--- config.mk ---
export PLATFORM = asap7
export DESIGN_NAME = rx_udp_payload_extractor
export DESIGN_NICKNAME = d
export VERILOG_FILES = /design/src/rtl/rx_udp_payload_extractor.sv
export SDC_FILE = /design/constraint.sdc
export NUM_CORES = 1
export LEC_CHECK = 0
export ABC_AREA = 1
export BUFFER_PORTS_ARGS = -buffer_cell BUFx2_ASAP7_75t_R
export CORE_ASPECT_RATIO = 0.7
export CORE_MARGIN = 1
export CORE_UTILIZATION = 47
export CORNER = BC
export DETAILED_ROUTE_END_ITERATION = 6
export PLACE_DENSITY = 0.66
export SETUP_SLACK_MARGIN = 10.0
export SLEW_MARGIN = 40
export SYNTH_ARGS = -nofsm -noshare
export SYNTH_HDL_FRONTEND = slang
export SYNTH_SLANG_ARGS = --single-unit
--- constraint.sdc ---
# times in ps, capacitances in fF
create_clock -name clk -period 300 [get_ports clk]
set_clock_uncertainty 15 [all_clocks]
set_input_delay 60 -clock clk [delete_from_list [all_inputs] [get_ports clk]]
set_output_delay 60 -clock clk [all_outputs]
set_load 0.5 [all_outputs]
--- src/rtl/rx_udp_payload_extractor.sv ---
// rx_udp_payload_extractor: pops beats from the RX CDC FIFO, parses the
// Ethernet/IPv4/UDP header in flight and streams only the UDP payload of
// frames addressed to UDP_PORT. Cut-through with a one-byte hold register so
// the final payload byte can carry tlast/tuser once the frame end is known.
// Optional feature: define RX_MAC_FILTER_EN to also filter on destination MAC
// (LOCAL_MAC, multicast or broadcast accepted).
module rx_udp_payload_extractor #(
    parameter logic [15:0] UDP_PORT  = 16'd14310,
    parameter logic [47:0] LOCAL_MAC = 48'h02_00_00_00_00_01
) (
    input  logic       clk,
    input  logic       rst,
    input  logic [9:0] fifo_dout,
    input  logic       fifo_dout_valid,
    input  logic       fifo_empty,
    output logic       fifo_rd_en,
    output logic [7:0] m_axis_tdata,
    output logic       m_axis_tvalid,
    output logic       m_axis_tlast,
    output logic       m_axis_tuser,
    output logic       frame_drop
);

    localparam int unsigned CNT_W = 11;
    localparam int unsigned REM_W = 16;

    localparam logic [CNT_W-1:0] CNT_MAX      = '1;
    localparam logic [CNT_W-1:0] IDX_MAC_LAST = CNT_W'(5);
    localparam logic [CNT_W-1:0] IDX_ETYPE_LO = CNT_W'(13);
    localparam logic [CNT_W-1:0] IDX_VER_IHL  = CNT_W'(14);
    localparam logic [CNT_W-1:0] IDX_FRAG_LO  = CNT_W'(21);
    localparam logic [CNT_W-1:0] IDX_PROTO    = CNT_W'(23);
    localparam logic [CNT_W-1:0] IDX_DPORT_LO = CNT_W'(37);
    localparam logic [CNT_W-1:0] IDX_ULEN_LO  = CNT_W'(39);
    localparam logic [CNT_W-1:0] IDX_HDR_LAST = CNT_W'(41);

    typedef enum logic [1:0] {
        S_HDR     = 2'd0,
        S_PAYLOAD = 2'd1,
        S_PAD     = 2'd2,
        S_DROP    = 2'd3
    } state_t;

    state_t           state, state_nxt;
    logic [CNT_W-1:0] byte_cnt, byte_cnt_nxt;
    logic [7:0]       prev_byte, prev_byte_nxt;
    logic [REM_W-1:0] remaining, remaining_nxt;
    logic [7:0]       hold_data, hold_data_nxt;
    logic             hold_vld, hold_vld_nxt;
    logic             flush_pend, flush_pend_nxt;
    logic [7:0]       flush_data, flush_data_nxt;
    logic             flush_user, flush_user_nxt;
    logic [7:0]       tdata_nxt;
    logic             tvalid_nxt, tlast_nxt, tuser_nxt, drop_nxt;
    logic             hdr_bad;

    logic [7:0] din_data;
    logic       din_last;
    logic       din_user;

    assign din_data   = fifo_dout[7:0];
    assign din_last   = fifo_dout[8];
    assign din_user   = fifo_dout[9];

    // The block never stalls: pop whenever the FIFO has data
    assign fifo_rd_en = ~fifo_empty;

`ifdef RX_MAC_FILTER_EN
    logic [7:0] mac_byte;
    logic       mac_ok;
    logic       mcast;

    // Station MAC byte expected at the current destination-address position
    always_comb begin
        mac_byte = 8'h00;
        case (byte_cnt)
            CNT_W'(0): mac_byte = LOCAL_MAC[47:40];
            CNT_W'(1): mac_byte = LOCAL_MAC[39:32];
            CNT_W'(2): mac_byte = LOCAL_MAC[31:24];
            CNT_W'(3): mac_byte = LOCAL_MAC[23:16];
            CNT_W'(4): mac_byte = LOCAL_MAC[15:8];
            CNT_W'(5): mac_byte = LOCAL_MAC[7:0];
            default:   mac_byte = 8'h00;
        endcase
    end

    // Accumulate destination MAC match over bytes 0-4; byte 5 is judged inline
    always_ff @(posedge clk) begin
        if (rst) begin
            mac_ok <= 1'b0;
            mcast  <= 1'b0;
        end else if (fifo_dout_valid && (state == S_HDR)) begin
            if (byte_cnt == CNT_W'(0)) begin
                mac_ok <= (din_data == mac_byte);
                mcast  <= din_data[0];
            end else if (byte_cnt < IDX_MAC_LAST) begin
                mac_ok <= mac_ok && (din_data == mac_byte);
            end
        end
    end
`else
    logic unused_local_mac;
    assign unused_local_mac = ^LOCAL_MAC;
`endif

    // Header field check for the byte currently presented
    always_comb begin
        hdr_bad = 1'b0;
        case (byte_cnt)
`ifdef RX_MAC_FILTER_EN
            IDX_MAC_LAST: hdr_bad = !(mcast || (mac_ok && (din_data == mac_byte)));
`endif
            IDX_ETYPE_LO: hdr_bad = ({prev_byte, din_data} != 16'h0800);
            IDX_VER_IHL:  hdr_bad = (din_data != 8'h45);
            IDX_FRAG_LO:  hdr_bad = ((prev_byte & 8'h3F) != 8'h00) || (din_data != 8'h00);
            IDX_PROTO:    hdr_bad = (din_data != 8'h11);
            IDX_DPORT_LO: hdr_bad = ({prev_byte, din_data} != UDP_PORT);
            IDX_ULEN_LO:  hdr_bad = ({prev_byte, din_data} < 16'd9);
            default:      hdr_bad = 1'b0;
        endcase
    end

    // Next-state, hold/flush bookkeeping and next output values
    always_comb begin
        state_nxt      = state;
        byte_cnt_nxt   = byte_cnt;
        prev_byte_nxt  = prev_byte;
        remaining_nxt  = remaining;
        hold_data_nxt  = hold_data;
        hold_vld_nxt   = hold_vld;
        flush_pend_nxt = 1'b0;
        flush_data_nxt = flush_data;
        flush_user_nxt = flush_user;
        tdata_nxt      = 8'h00;
        tvalid_nxt     = 1'b0;
        tlast_nxt      = 1'b0;
        tuser_nxt      = 1'b0;
        drop_nxt       = 1'b0;

        // Final byte of a datagram that ended in PAYLOAD goes out one cycle late;
        // the next frame is still in its header, so nothing else is emitted now
        if (flush_pend) begin
            tvalid_nxt = 1'b1;
            tdata_nxt  = flush_data;
            tlast_nxt  = 1'b1;
            tuser_nxt  = flush_user;
        end

        if (fifo_dout_valid) begin
            prev_byte_nxt = din_data;
            if (din_last) begin
                byte_cnt_nxt = '0;
            end else if (byte_cnt != CNT_MAX) begin
                byte_cnt_nxt = byte_cnt + CNT_W'(1);
            end

            case (state)
                S_HDR: begin
                    if (byte_cnt == IDX_ULEN_LO) begin
                        remaining_nxt = {prev_byte, din_data} - REM_W'(8);
                    end
                    if (din_last) begin
                        drop_nxt = 1'b1;
                    end else if (hdr_bad) begin
                        state_nxt = S_DROP;
                    end else if (byte_cnt == IDX_HDR_LAST) begin
                        state_nxt = S_PAYLOAD;
                    end
                end
                S_PAYLOAD: begin
                    if (hold_vld) begin
                        tvalid_nxt = 1'b1;
                        tdata_nxt  = hold_data;
                    end
                    remaining_nxt = remaining - REM_W'(1);
                    if (din_last) begin
                        flush_pend_nxt = 1'b1;
                        flush_data_nxt = din_data;
                        flush_user_nxt = din_user || (remaining != REM_W'(1));
                        hold_vld_nxt   = 1'b0;
                        state_nxt      = S_HDR;
                    end else begin
                        hold_data_nxt = din_data;
                        hold_vld_nxt  = 1'b1;
                        if (remaining == REM_W'(1)) begin
                            state_nxt = S_PAD;
                        end
                    end
                end
                S_PAD: begin
                    if (din_last) begin
                        tvalid_nxt   = 1'b1;
                        tdata_nxt    = hold_data;
                        tlast_nxt    = 1'b1;
                        tuser_nxt    = din_user;
                        hold_vld_nxt = 1'b0;
                        state_nxt    = S_HDR;
                    end
                end
                S_DROP: begin
                    if (din_last) begin
                        drop_nxt  = 1'b1;
                        state_nxt = S_HDR;
                    end
                end
                default: state_nxt = S_HDR;
            endcase
        end
    end

    // State, datapath and output registers
    always_ff @(posedge clk) begin
        if (rst) begin
            state         <= S_HDR;
            byte_cnt      <= '0;
            prev_byte     <= 8'h00;
            remaining     <= '0;
            hold_data     <= 8'h00;
            hold_vld      <= 1'b0;
            flush_pend    <= 1'b0;
            flush_data    <= 8'h00;
            flush_user    <= 1'b0;
            m_axis_tdata  <= 8'h00;
            m_axis_tvalid <= 1'b0;
            m_axis_tlast  <= 1'b0;
            m_axis_tuser  <= 1'b0;
            frame_drop    <= 1'b0;
        end else begin
            state         <= state_nxt;
            byte_cnt      <= byte_cnt_nxt;
            prev_byte     <= prev_byte_nxt;
            remaining     <= remaining_nxt;
            hold_data     <= hold_data_nxt;
            hold_vld      <= hold_vld_nxt;
            flush_pend    <= flush_pend_nxt;
            flush_data    <= flush_data_nxt;
            flush_user    <= flush_user_nxt;
            m_axis_tdata  <= tdata_nxt;
            m_axis_tvalid <= tvalid_nxt;
            m_axis_tlast  <= tlast_nxt;
            m_axis_tuser  <= tuser_nxt;
            frame_drop    <= drop_nxt;
        end
    end

endmodule
--- asap7_excerpts/config.mk ---
# From asap7/config.mk (excerpt)
# The design's config.mk overrides what is set with ?=.
export DONT_USE_CELLS          = *x1p*_ASAP7* *xp*_ASAP7*
export DONT_USE_CELLS          += SDF* ICG*
export IO_PLACER_H             ?= M4
export IO_PLACER_V             ?= M5
export PLACE_DENSITY ?= 0.60
export MIN_ROUTING_LAYER       ?= M2
export MIN_CLK_ROUTING_LAYER   ?= M4
export MAX_ROUTING_LAYER       ?= M7
--- asap7_excerpts/tech.lef ---
# From asap7/lef/asap7_tech_1x_201209.lef (excerpt)
LAYER M1
  TYPE ROUTING ;
  DIRECTION VERTICAL ;
  PITCH 0.036 ;
  WIDTH 0.018 ;
END M1
LAYER M2
  TYPE ROUTING ;
  DIRECTION HORIZONTAL ;
  WIDTH 0.018 ;
  PITCH 0.045 0.036 ;
END M2
LAYER M3
  TYPE ROUTING ;
  DIRECTION VERTICAL ;
  PITCH 0.036 ;
  WIDTH 0.018 ;
END M3
LAYER M4
  TYPE ROUTING ;
  DIRECTION HORIZONTAL ;
  PITCH 0.048 ;
  WIDTH 0.024 ;
END M4
LAYER M5
  TYPE ROUTING ;
  DIRECTION VERTICAL ;
  PITCH 0.048 ;
  WIDTH 0.024 ;
END M5
LAYER M6
  TYPE ROUTING ;
  DIRECTION HORIZONTAL ;
  PITCH 0.064 ;
  WIDTH 0.032 ;
END M6
LAYER M7
  TYPE ROUTING ;
  DIRECTION VERTICAL ;
  PITCH 0.064 ;
  WIDTH 0.032 ;
  TYPE ROUTING ;
  DIRECTION VERTICAL ;
END M7
# From asap7/lef/asap7sc7p5t_28_R_1x_220121a.lef (excerpt)
SITE asap7sc7p5t
  CLASS CORE ;
  SIZE 0.054 BY 0.270 ;
END asap7sc7p5t
--- asap7_excerpts/setRC.tcl ---
# From asap7/setRC.tcl (excerpt)
# Resistance in kohm and capacitance in fF, per um of wire. Final timing uses extracted values instead.
set_layer_rc -layer M2 -resistance 4.62311E-02 -capacitance 1.84542E-01
set_layer_rc -layer M3 -resistance 3.63251E-02 -capacitance 1.53955E-01
set_layer_rc -layer M4 -resistance 2.03083E-02 -capacitance 1.89434E-01
set_layer_rc -layer M5 -resistance 1.93005E-02 -capacitance 1.71593E-01
set_layer_rc -layer M6 -resistance 1.18619E-02 -capacitance 1.76146E-01
set_layer_rc -layer M7 -resistance 1.25311E-02 -capacitance 1.47030E-01
set_wire_rc -signal -resistance 3.23151E-02 -capacitance 1.73323E-01
set_wire_rc -clock -resistance 5.13971E-02 -capacitance 1.44549E-01
--- asap7_excerpts/cells.lib ---
/* Parts of the Liberty data used for synthesis and timing (excerpt, values as in the source).
   Cells: for some kinds of gate, the type with the most total area after synthesis. Some cells of
   the worst setup path after synthesis are included. Delay tables are given for some arcs of that
   path. Further tables are examples, with their first few index points only. Units and nominal
   conditions, the same in each file, are given once. Other cells, attributes and tables are
   omitted. */
/* asap7/lib/NLDM/asap7sc7p5t_AO_RVT_FF_nldm_211120.lib.gz */
library (asap7sc7p5t_AO_RVT_FF_nldm_211120) {
  delay_model : table_lookup;
  capacitive_load_unit (1,ff);
  leakage_power_unit : "1pW";
  time_unit : "1ps";
  voltage_unit : "1V";
  input_threshold_pct_fall : 50;
  input_threshold_pct_rise : 50;
  nom_temperature : 0;
  nom_voltage : 0.77;
  output_threshold_pct_fall : 50;
  output_threshold_pct_rise : 50;
  slew_lower_threshold_pct_fall : 10;
  slew_lower_threshold_pct_rise : 10;
  slew_upper_threshold_pct_fall : 90;
  slew_upper_threshold_pct_rise : 90;
  operating_conditions (PVT_0P77V_0C) {
    process : 1;
    temperature : 0;
    voltage : 0.77;
  }
  lu_table_template (delay_template_7x7_x1) {
    variable_1 : input_net_transition;
    variable_2 : total_output_net_capacitance;
  }
  cell (AO21x1_ASAP7_75t_R) {
    area : 0.08748;
    pin (Y) {
      direction : output;
      function : "(A1 * A2) + (B)";
      timing () {
        related_pin : "A1";
        timing_sense : positive_unate;
        timing_type : combinational;
        cell_fall (delay_template_7x7_x1) {
          index_1 ("5, 10, 20, 40, 80, 160, 320");
          index_2 ("0.72, 1.44, 2.88, 5.76, 11.52, 23.04, 46.08");
          values ( \
            "14.2571, 16.4411, 20.2241, 27.1479, 40.5492, 67.1766, 120.356", \
            "15.7496, 17.9323, 21.7202, 28.649, 42.0583, 68.6894, 121.87", \
            "18.6259, 20.8265, 24.6215, 31.5558, 44.9752, 71.6158, 124.8", \
            "22.8343, 25.0844, 28.9883, 36.0342, 49.4996, 76.1285, 129.303", \
            "28.8652, 31.261, 35.103, 42.2648, 55.7363, 82.5066, 135.692", \
            "37.7409, 40.306, 44.4185, 51.5643, 65.0574, 91.8543, 145.171", \
            "51.3679, 54.197, 58.655, 65.942, 79.5256, 106.239, 159.547" \
          );
        }
      }
    }
    pin (A1) {
      direction : input;
      capacitance : 0.620008;
    }
    pin (A2) {
      direction : input;
      capacitance : 0.634173;
    }
    pin (B) {
      direction : input;
      capacitance : 0.634463;
    }
  }
}
/* asap7/lib/NLDM/asap7sc7p5t_INVBUF_RVT_FF_nldm_220122.lib.gz */
library (asap7sc7p5t_INVBUF_RVT_FF_nldm_211120) {
  lu_table_template (delay_template_7x7_x1) {
    variable_1 : input_net_transition;
    variable_2 : total_output_net_capacitance;
  }
  cell (BUFx3_ASAP7_75t_R) {
    area : 0.08748;
    pin (Y) {
      direction : output;
      function : "A";
      timing () {
        related_pin : "A";
        timing_sense : positive_unate;
        timing_type : combinational;
        cell_rise (delay_template_7x7_x1) {
          index_1 ("5, 10, 20, 40, 80, 160, 320");
          index_2 ("1.44, 2.88, 5.76, 11.52, 23.04, 46.08, 92.16");
          values ( \
            "11.5991, 13.2707, 16.1685, 21.4832, 31.7658, 52.1587, 92.8633", \
            "13.1278, 14.7776, 17.6644, 22.9715, 33.2555, 53.6453, 94.3518", \
            "15.8255, 17.495, 20.3944, 25.6585, 35.9459, 56.3511, 97.0527", \
            "19.397, 21.1285, 24.0605, 29.4169, 39.6587, 60.0748, 100.767", \
            "24.01, 25.8579, 28.8689, 34.2457, 44.549, 64.9698, 105.804", \
            "29.7434, 31.8028, 35.0564, 40.4207, 50.6544, 71.1613, 111.883", \
            "36.184, 38.5544, 42.1955, 48.0169, 58.3653, 78.6883, 119.356" \
          );
        }
      }
    }
    pin (A) {
      direction : input;
      capacitance : 0.693513;
    }
  }
  cell (INVx1_ASAP7_75t_R) {
    area : 0.04374;
    leakage_power () {
      value : 32.6162;
    }
    pin (Y) {
      direction : output;
      function : "!A";
    }
    pin (A) {
      direction : input;
      capacitance : 0.683716;
    }
  }
}
/* asap7/lib/NLDM/asap7sc7p5t_OA_RVT_FF_nldm_211120.lib.gz */
library (asap7sc7p5t_OA_RVT_FF_nldm_211120) {
  cell (OA21x2_ASAP7_75t_R) {
    area : 0.10206;
    leakage_power () {
      value : 118.393;
    }
    pin (Y) {
      direction : output;
      function : "(A1 * B) + (A2 * B)";
    }
    pin (A1) {
      direction : input;
      capacitance : 0.618357;
    }
    pin (A2) {
      direction : input;
      capacitance : 0.64849;
    }
    pin (B) {
      direction : input;
      capacitance : 0.636321;
    }
  }
}
/* asap7/lib/NLDM/asap7sc7p5t_SIMPLE_RVT_FF_nldm_211120.lib.gz */
library (asap7sc7p5t_SIMPLE_RVT_FF_nldm_250407) {
  lu_table_template (delay_template_7x7) {
    variable_1 : input_net_transition;
    variable_2 : total_output_net_capacitance;
  }
  power_lut_template (power_template_7x7) {
    variable_1 : input_transition_time;
    variable_2 : total_output_net_capacitance;
  }
  cell (NAND2x1_ASAP7_75t_R) {
    area : 0.08748;
    cell_leakage_power : 73.0228;
    leakage_power () {
      value : 73.0228;
    }
    pin (Y) {
      direction : output;
      function : "(!A) + (!B)";
      internal_power () {
        related_pin : "B";
        rise_power (power_template_7x7) {
          index_1 ("5, 10");
          index_2 ("0.72, 1.44, 2.88");
          values ( \
            "0.258992, 0.283162, 0.305277", \
            "0.236216, 0.257186, 0.281577" \
          );
        }
      }
    }
    pin (A) {
      direction : input;
      capacitance : 1.07898;
    }
    pin (B) {
      direction : input;
      capacitance : 1.08055;
    }
  }
  cell (NOR2x1_ASAP7_75t_R) {
    area : 0.08748;
    cell_leakage_power : 45.8729;
    leakage_power () {
      value : 45.8729;
    }
    pin (Y) {
      direction : output;
      function : "(!A * !B)";
      timing () {
        related_pin : "B";
        timing_sense : negative_unate;
        timing_type : combinational;
        cell_fall (delay_template_7x7) {
          index_1 ("5, 10, 20, 40, 80, 160, 320");
          index_2 ("0.72, 1.44, 2.88, 5.76, 11.52, 23.04, 46.08");
          values ( \
            "5.76459, 7.58798, 11.061, 17.8188, 31.1867, 57.8425, 111.108", \
            "7.09374, 9.07232, 12.5792, 19.3799, 32.7821, 59.4597, 112.744", \
            "8.81029, 11.4265, 15.6103, 22.5113, 35.9617, 62.696, 115.993", \
            "11.1162, 14.5169, 20.0074, 28.5541, 42.3803, 69.1332, 122.453", \
            "14.1667, 18.6409, 25.8586, 37.1815, 54.4579, 82.1005, 135.469", \
            "18.2503, 24.149, 33.5791, 48.4299, 71.3225, 106.142, 161.47", \
            "23.5388, 31.4111, 43.8414, 63.4648, 93.5587, 139.744, 209.659" \
          );
        }
      }
    }
    pin (A) {
      direction : input;
      capacitance : 1.08944;
    }
    pin (B) {
      direction : input;
      capacitance : 1.10419;
    }
  }
}
/* asap7/lib/NLDM/asap7sc7p5t_SEQ_RVT_FF_nldm_220123.lib */
library (asap7sc7p5t_SEQ_RVT_FF_nldm_220123) {
  power_lut_template (passive_power_template_7x1) {
    variable_1 : input_transition_time;
  }
  cell (DFFHQNx1_ASAP7_75t_R) {
    area : 0.2916;
    leakage_power () {
      value : 150.698;
    }
    pin (QN) {
      direction : output;
      function : "IQN";
    }
    pin (CLK) {
      direction : input;
      capacitance : 0.52201;
      internal_power () {
        when : "(!D * !QN)";
        fall_power (passive_power_template_7x1) {
          index_1 ("5, 10, 20");
          values ( \
            "0.729938, 0.724046, 0.718802" \
          );
        }
      }
    }
    pin (D) {
      direction : input;
      capacitance : 0.62135;
    }
    ff (IQN,IQNN) {
      clocked_on : "CLK";
      next_state : "!D";
    }
  }
}
# The excerpt's cells in the synthesized netlist

Cells by type:

| cell type        | count | area (um^2) |
|---|---|---|
| DFFHQNx1         | 68    | 19.829 |
| NAND2x1          | 62    | 5.424 |
| OA21x2           | 46    | 4.695 |
| NOR2x1           | 42    | 3.674 |
| INVx1            | 79    | 3.455 |
| AO21x1           | 31    | 2.712 |
| BUFx3            | 4     | 0.350 |
| other types (26) | 176   | 19.829 |
| total            | 508   | 59.968 |

# Worst setup path after synthesis, arc by arc

OpenSTA, ideal clock, no wires.

Kind: input-to-reg
Input arrival: 60.0 ps

Arcs:

| cell type | pins  | edges      | input transition (ps) | fanout | output load (fF) | cell delay (ps) |
|---|---|---|---|---|---|---|
| BUFx3     | A->Y  | rise->rise | 0.0                   | 7      | 5.16             | 14.1 |
| NOR2x1    | A->Y  | rise->fall | 13.4                  | 4      | 3.09             | 15.3 |
| INVx2     | A->Y  | fall->rise | 20.4                  | 3      | 3.21             | 11.9 |
| NOR2x1    | A->Y  | rise->fall | 14.5                  | 5      | 3.53             | 16.7 |
| INVx1     | A->Y  | fall->rise | 22.7                  | 1      | 1.10             | 10.7 |
| NOR2x1    | B->Y  | rise->fall | 12.8                  | 6      | 3.76             | 15.5 |
| AND2x2    | A->Y  | fall->fall | 26.9                  | 2      | 2.10             | 22.7 |
| XOR2x2    | A->Y  | fall->fall | 9.3                   | 1      | 0.61             | 18.6 |
| AO21x1    | A1->Y | fall->fall | 7.1                   | 1      | 0.63             | 14.6 |
| AO21x1    | B->Y  | fall->fall | 7.1                   | 1      | 1.09             | 16.6 |
| AOI21x1   | A2->Y | fall->rise | 9.2                   | 1      | 0.62             | 8.3 |

Arrival time: 224.9 ps
Required time: 269.9 ps
Slack: 45.1 ps

==> metrics.md <==
| Metric | Value |
|---|---|
| Worst Path Arrival | `301 ps` |
| Vias in the first global route | `3,800` |
| Crit path kind | `flop to flop` |
| Post-synthesis sequential area ratio | `0.331` |
| Hold_ws | `17.0 ps` |
| Grt total ovfl | `0` |
| P_int | `0.000610 W` |
| Global-route wire length before repair | `1.81 mm` |
| WP depth | `11` |
| Synthesized area | `60.0 um2` |
| FF-to-FF Start | `byte_cnt[0]` |
| GP Congestion | `approximately 0.55` |
| Fin Setup TNS | `0 ps` |
| Final period util | `0.916` |
| Share of post-route cells with drive strength above 1 | `0.305` |
| RSZ-0062 raised after global routing | `false` |
| Clock Path Buffers | `2` |
| H-tree depth | `3` |
| Most used flip-flop cell after synthesis | `DFFHQNx1` |
| Post-synthesis cell count | `508` |
| DRC Markers | `0` |
| Power per cell area | `12,300 nW/um2` |
| Hold Crit Class | `input pin to flop` |
| CTS root buffer | `BUFx4` |
| Die area | `177 um2` |
| Critical path startpoint | `byte_cnt[0]` |
| Ant diodes | `0` |
| Async SR Flop Fraction | `0` |
| CP required | `326 ps` |
| Post-synth net total | `between 500 and 600` |
| Final number of setup-violating endpoints | `0` |
| Critical path's largest stage delay | `roughly 55 ps` |
| WL final | `roughly 1.1 mm` |
| Pleak | `~43 nW` |
| Final hold violations | `0` |
| WL/cell | `1.82 um` |
| Reg power frac | `0.436` |
| Placeable Area | `~120 um2` |
| Chip Height | `11.5 um` |
| Worst reg2reg path depth | `11` |
| Initial Util | `0.486` |
| Synthesized flop and latch total | `68` |
| Top achievable clock speed | `3640 MHz` |
| Rows | `34` |
| CP Max Fanout | `17` |
| CTS-repair resized insts | `0` |
| Crit path max-delay family | `simple AND/OR/NAND/NOR gates` |
| Vias per cell | `6.90` |
| Via count | `about 4,200` |
| CTS buffer count | `9` |
| Die X | `15.5 um` |
| Synth cell types | `33` |
| I/O Buffers | `26` |
| CTS tree | `built` |
| Worst-case vdd ir drop | `5.33 mV` |
| Buffers & Inverters on Critical Path | `1` |
| Tmin final | `275 ps` |
| Worst reg2reg setup slack | `25 ps` |
| Top-count cell post-synth | `INVx1` |
| Commonest cells in the netlist | `INVx1, DFFHQNx1, NAND2x1` |
| Dominant cell type by area after synthesis | `DFFHQNx1` |
| Min-Delay Startpoint | `fifo_dout[9]` |
| Filler cell count in the final layout | `approximately 660` |
| NetSw | `~0.0002 W` |
| Setup crit start kind | `flop` |
| Clock transition at path regs | `roughly 20 ps` |
| Status | `finished clean` |
| Post-CTS setup buffer count | `0` |
| Crit-path slowest cell | `DFFHQNx1` |
| Post-CTS Hold Buffers | `0` |
| Largest net degree at the start of global routing | `47` |
| Mean Syn Cell Area | `0.118 um2` |
| IO Count | `27` |
| Worst-path cell chain | `INVx4 > NAND2x2 > NOR2x2 > AND3x2 > NAND2x2 > NOR2x2 > AND2x4 > NAND3x2 > OAI21x1 > AO21x1 > NOR2x2` |
| Clock power share | `0.471` |
| Critical R2R Capture | `byte_cnt[0]` |
| Yosys top cell area share | `0.331` |
| Total track usage | `0.0778` |
| Slew @ Worst Pin | `between 100 and 150 ps` |
| Initial drt markers | `between 70 and 80` |
| Detailed Routing Iterations Pass 1 | `4` |
| Max-Cap Viols | `0` |
| Switching Fraction | `0.247` |
| Hold Path Cell Cnt | `2` |
| Nets | `approximately 550` |
| WHS Endpoint | `m_axis_tuser` |
| Ys Warns | `1` |
| CTS Sinks | `68` |
| P&R area growth vs syn | `9.26%` |
| Latest clock arrival within the worst-skew pair | `roughly 48 ps` |
| Max-slew violations | `0` |
| Cell repeated most along the worst path | `NOR2x2` |
| Hpwl dp | `around 810 um` |
| Comb pwr share | `0.093` |
| Top cells by area, synth | `DFFHQNx1, NAND2x1, OA21x2, NOR2x1, INVx1` |
| Slew margin rel. | `0.667` |
| Crit end category | `flop` |
| Antenna violation net count after detailed routing | `0` |
-- routing by layer --
metal,track usage,up-vias,routed length [um]
M4,0.0264,20,90
M6,0,0,0
M5,0.0170,0,20
M1,-,1713,-
M3,0.135,205,474
M7,0,-,0
M2,0.203,2237,519
-- layout make-up --
cell class                 count  area (um2)  share of cell area
inverter                      82        3.66              0.0559
sequential                    68        19.8               0.303
clock inverter                 3       0.306             0.00467
multi-input combinational    336        34.6               0.528
tap                           68        1.98              0.0303
timing repair buffer          35        2.68              0.0409
clock buffer                  13        2.46              0.0376
-- placed cells by master, fill, tap and decap left out, types with 3 or more instances in the layout --
cell	instances
AND2x2	17
AND3x1	24
AND4x1	7
AO21x1	31
AOI21x1	23
BUFx2	26
BUFx24	3
BUFx3	9
BUFx4	9
DFFHQNx1	68
INVx1	79
NAND2x1	62
NAND3x1	6
NOR2x1	42
NOR2x2	6
OA211x2	27
OA21x2	46
OAI21x1	21
XOR2x2	7
-- worst max-delay path by stage --
stage,to
floorplan,remaining[12]
detailed placement,byte_cnt[7]
finish,byte_cnt[0]
global placement,byte_cnt[5]
global route,byte_cnt[0]
CTS,byte_cnt[0]
-- power by group through the flow --
stage                     Combinational (W)  Clock, W  Sequential, W
final                             0.0000755  0.000381       0.000352
after global routing              0.0000789  0.000394       0.000352
after CTS                         0.0000754  0.000385       0.000353
after detailed placement          0.0000752         0       0.000366
after global placement            0.0000751         0       0.000366
after floorplan                   0.0000638         0       0.000365
-- registers in the layout (all words and copies together) (netlist names) --
register / count
byte_cnt: 11
flush_data: 8
flush_pend: 1
flush_user: 1
frame_drop: 1
hold_data: 8
hold_vld: 1
m_axis_tdata: 8
m_axis_tlast: 1
m_axis_tuser: 1
m_axis_tvalid: 1
prev_byte: 8
remaining: 16
state: 2
-- logic make-up (layout without fill, tap and decap cells) --
group / after synthesis / after routing / synth area share
buffers and inverters: 104 / 133 / 0.0924
AND/OR/NAND/NOR: 176 / 176 / 0.282
XOR/XNOR: 7 / 7 / 0.0187
AO/OA/AOI/OAI: 153 / 153 / 0.277
flip-flops: 68 / 68 / 0.331
-- metrics by stage --
stage	setup slack (ps)	cell area, um2	std cells	util	total power [W]
after floorplan	45.1	60.0	508	-	0.000428
after global placement	26.9	62.8	589	0.508	0.000441
after detailed placement	22.1	62.8	589	0.508	0.000441
after CTS	27.3	65.5	605	0.531	0.000813
after global routing	15.9	65.5	605	0.531	0.000826
final	25.1	65.5	605	0.531	0.000809
(Power assumes the default switching activity.)
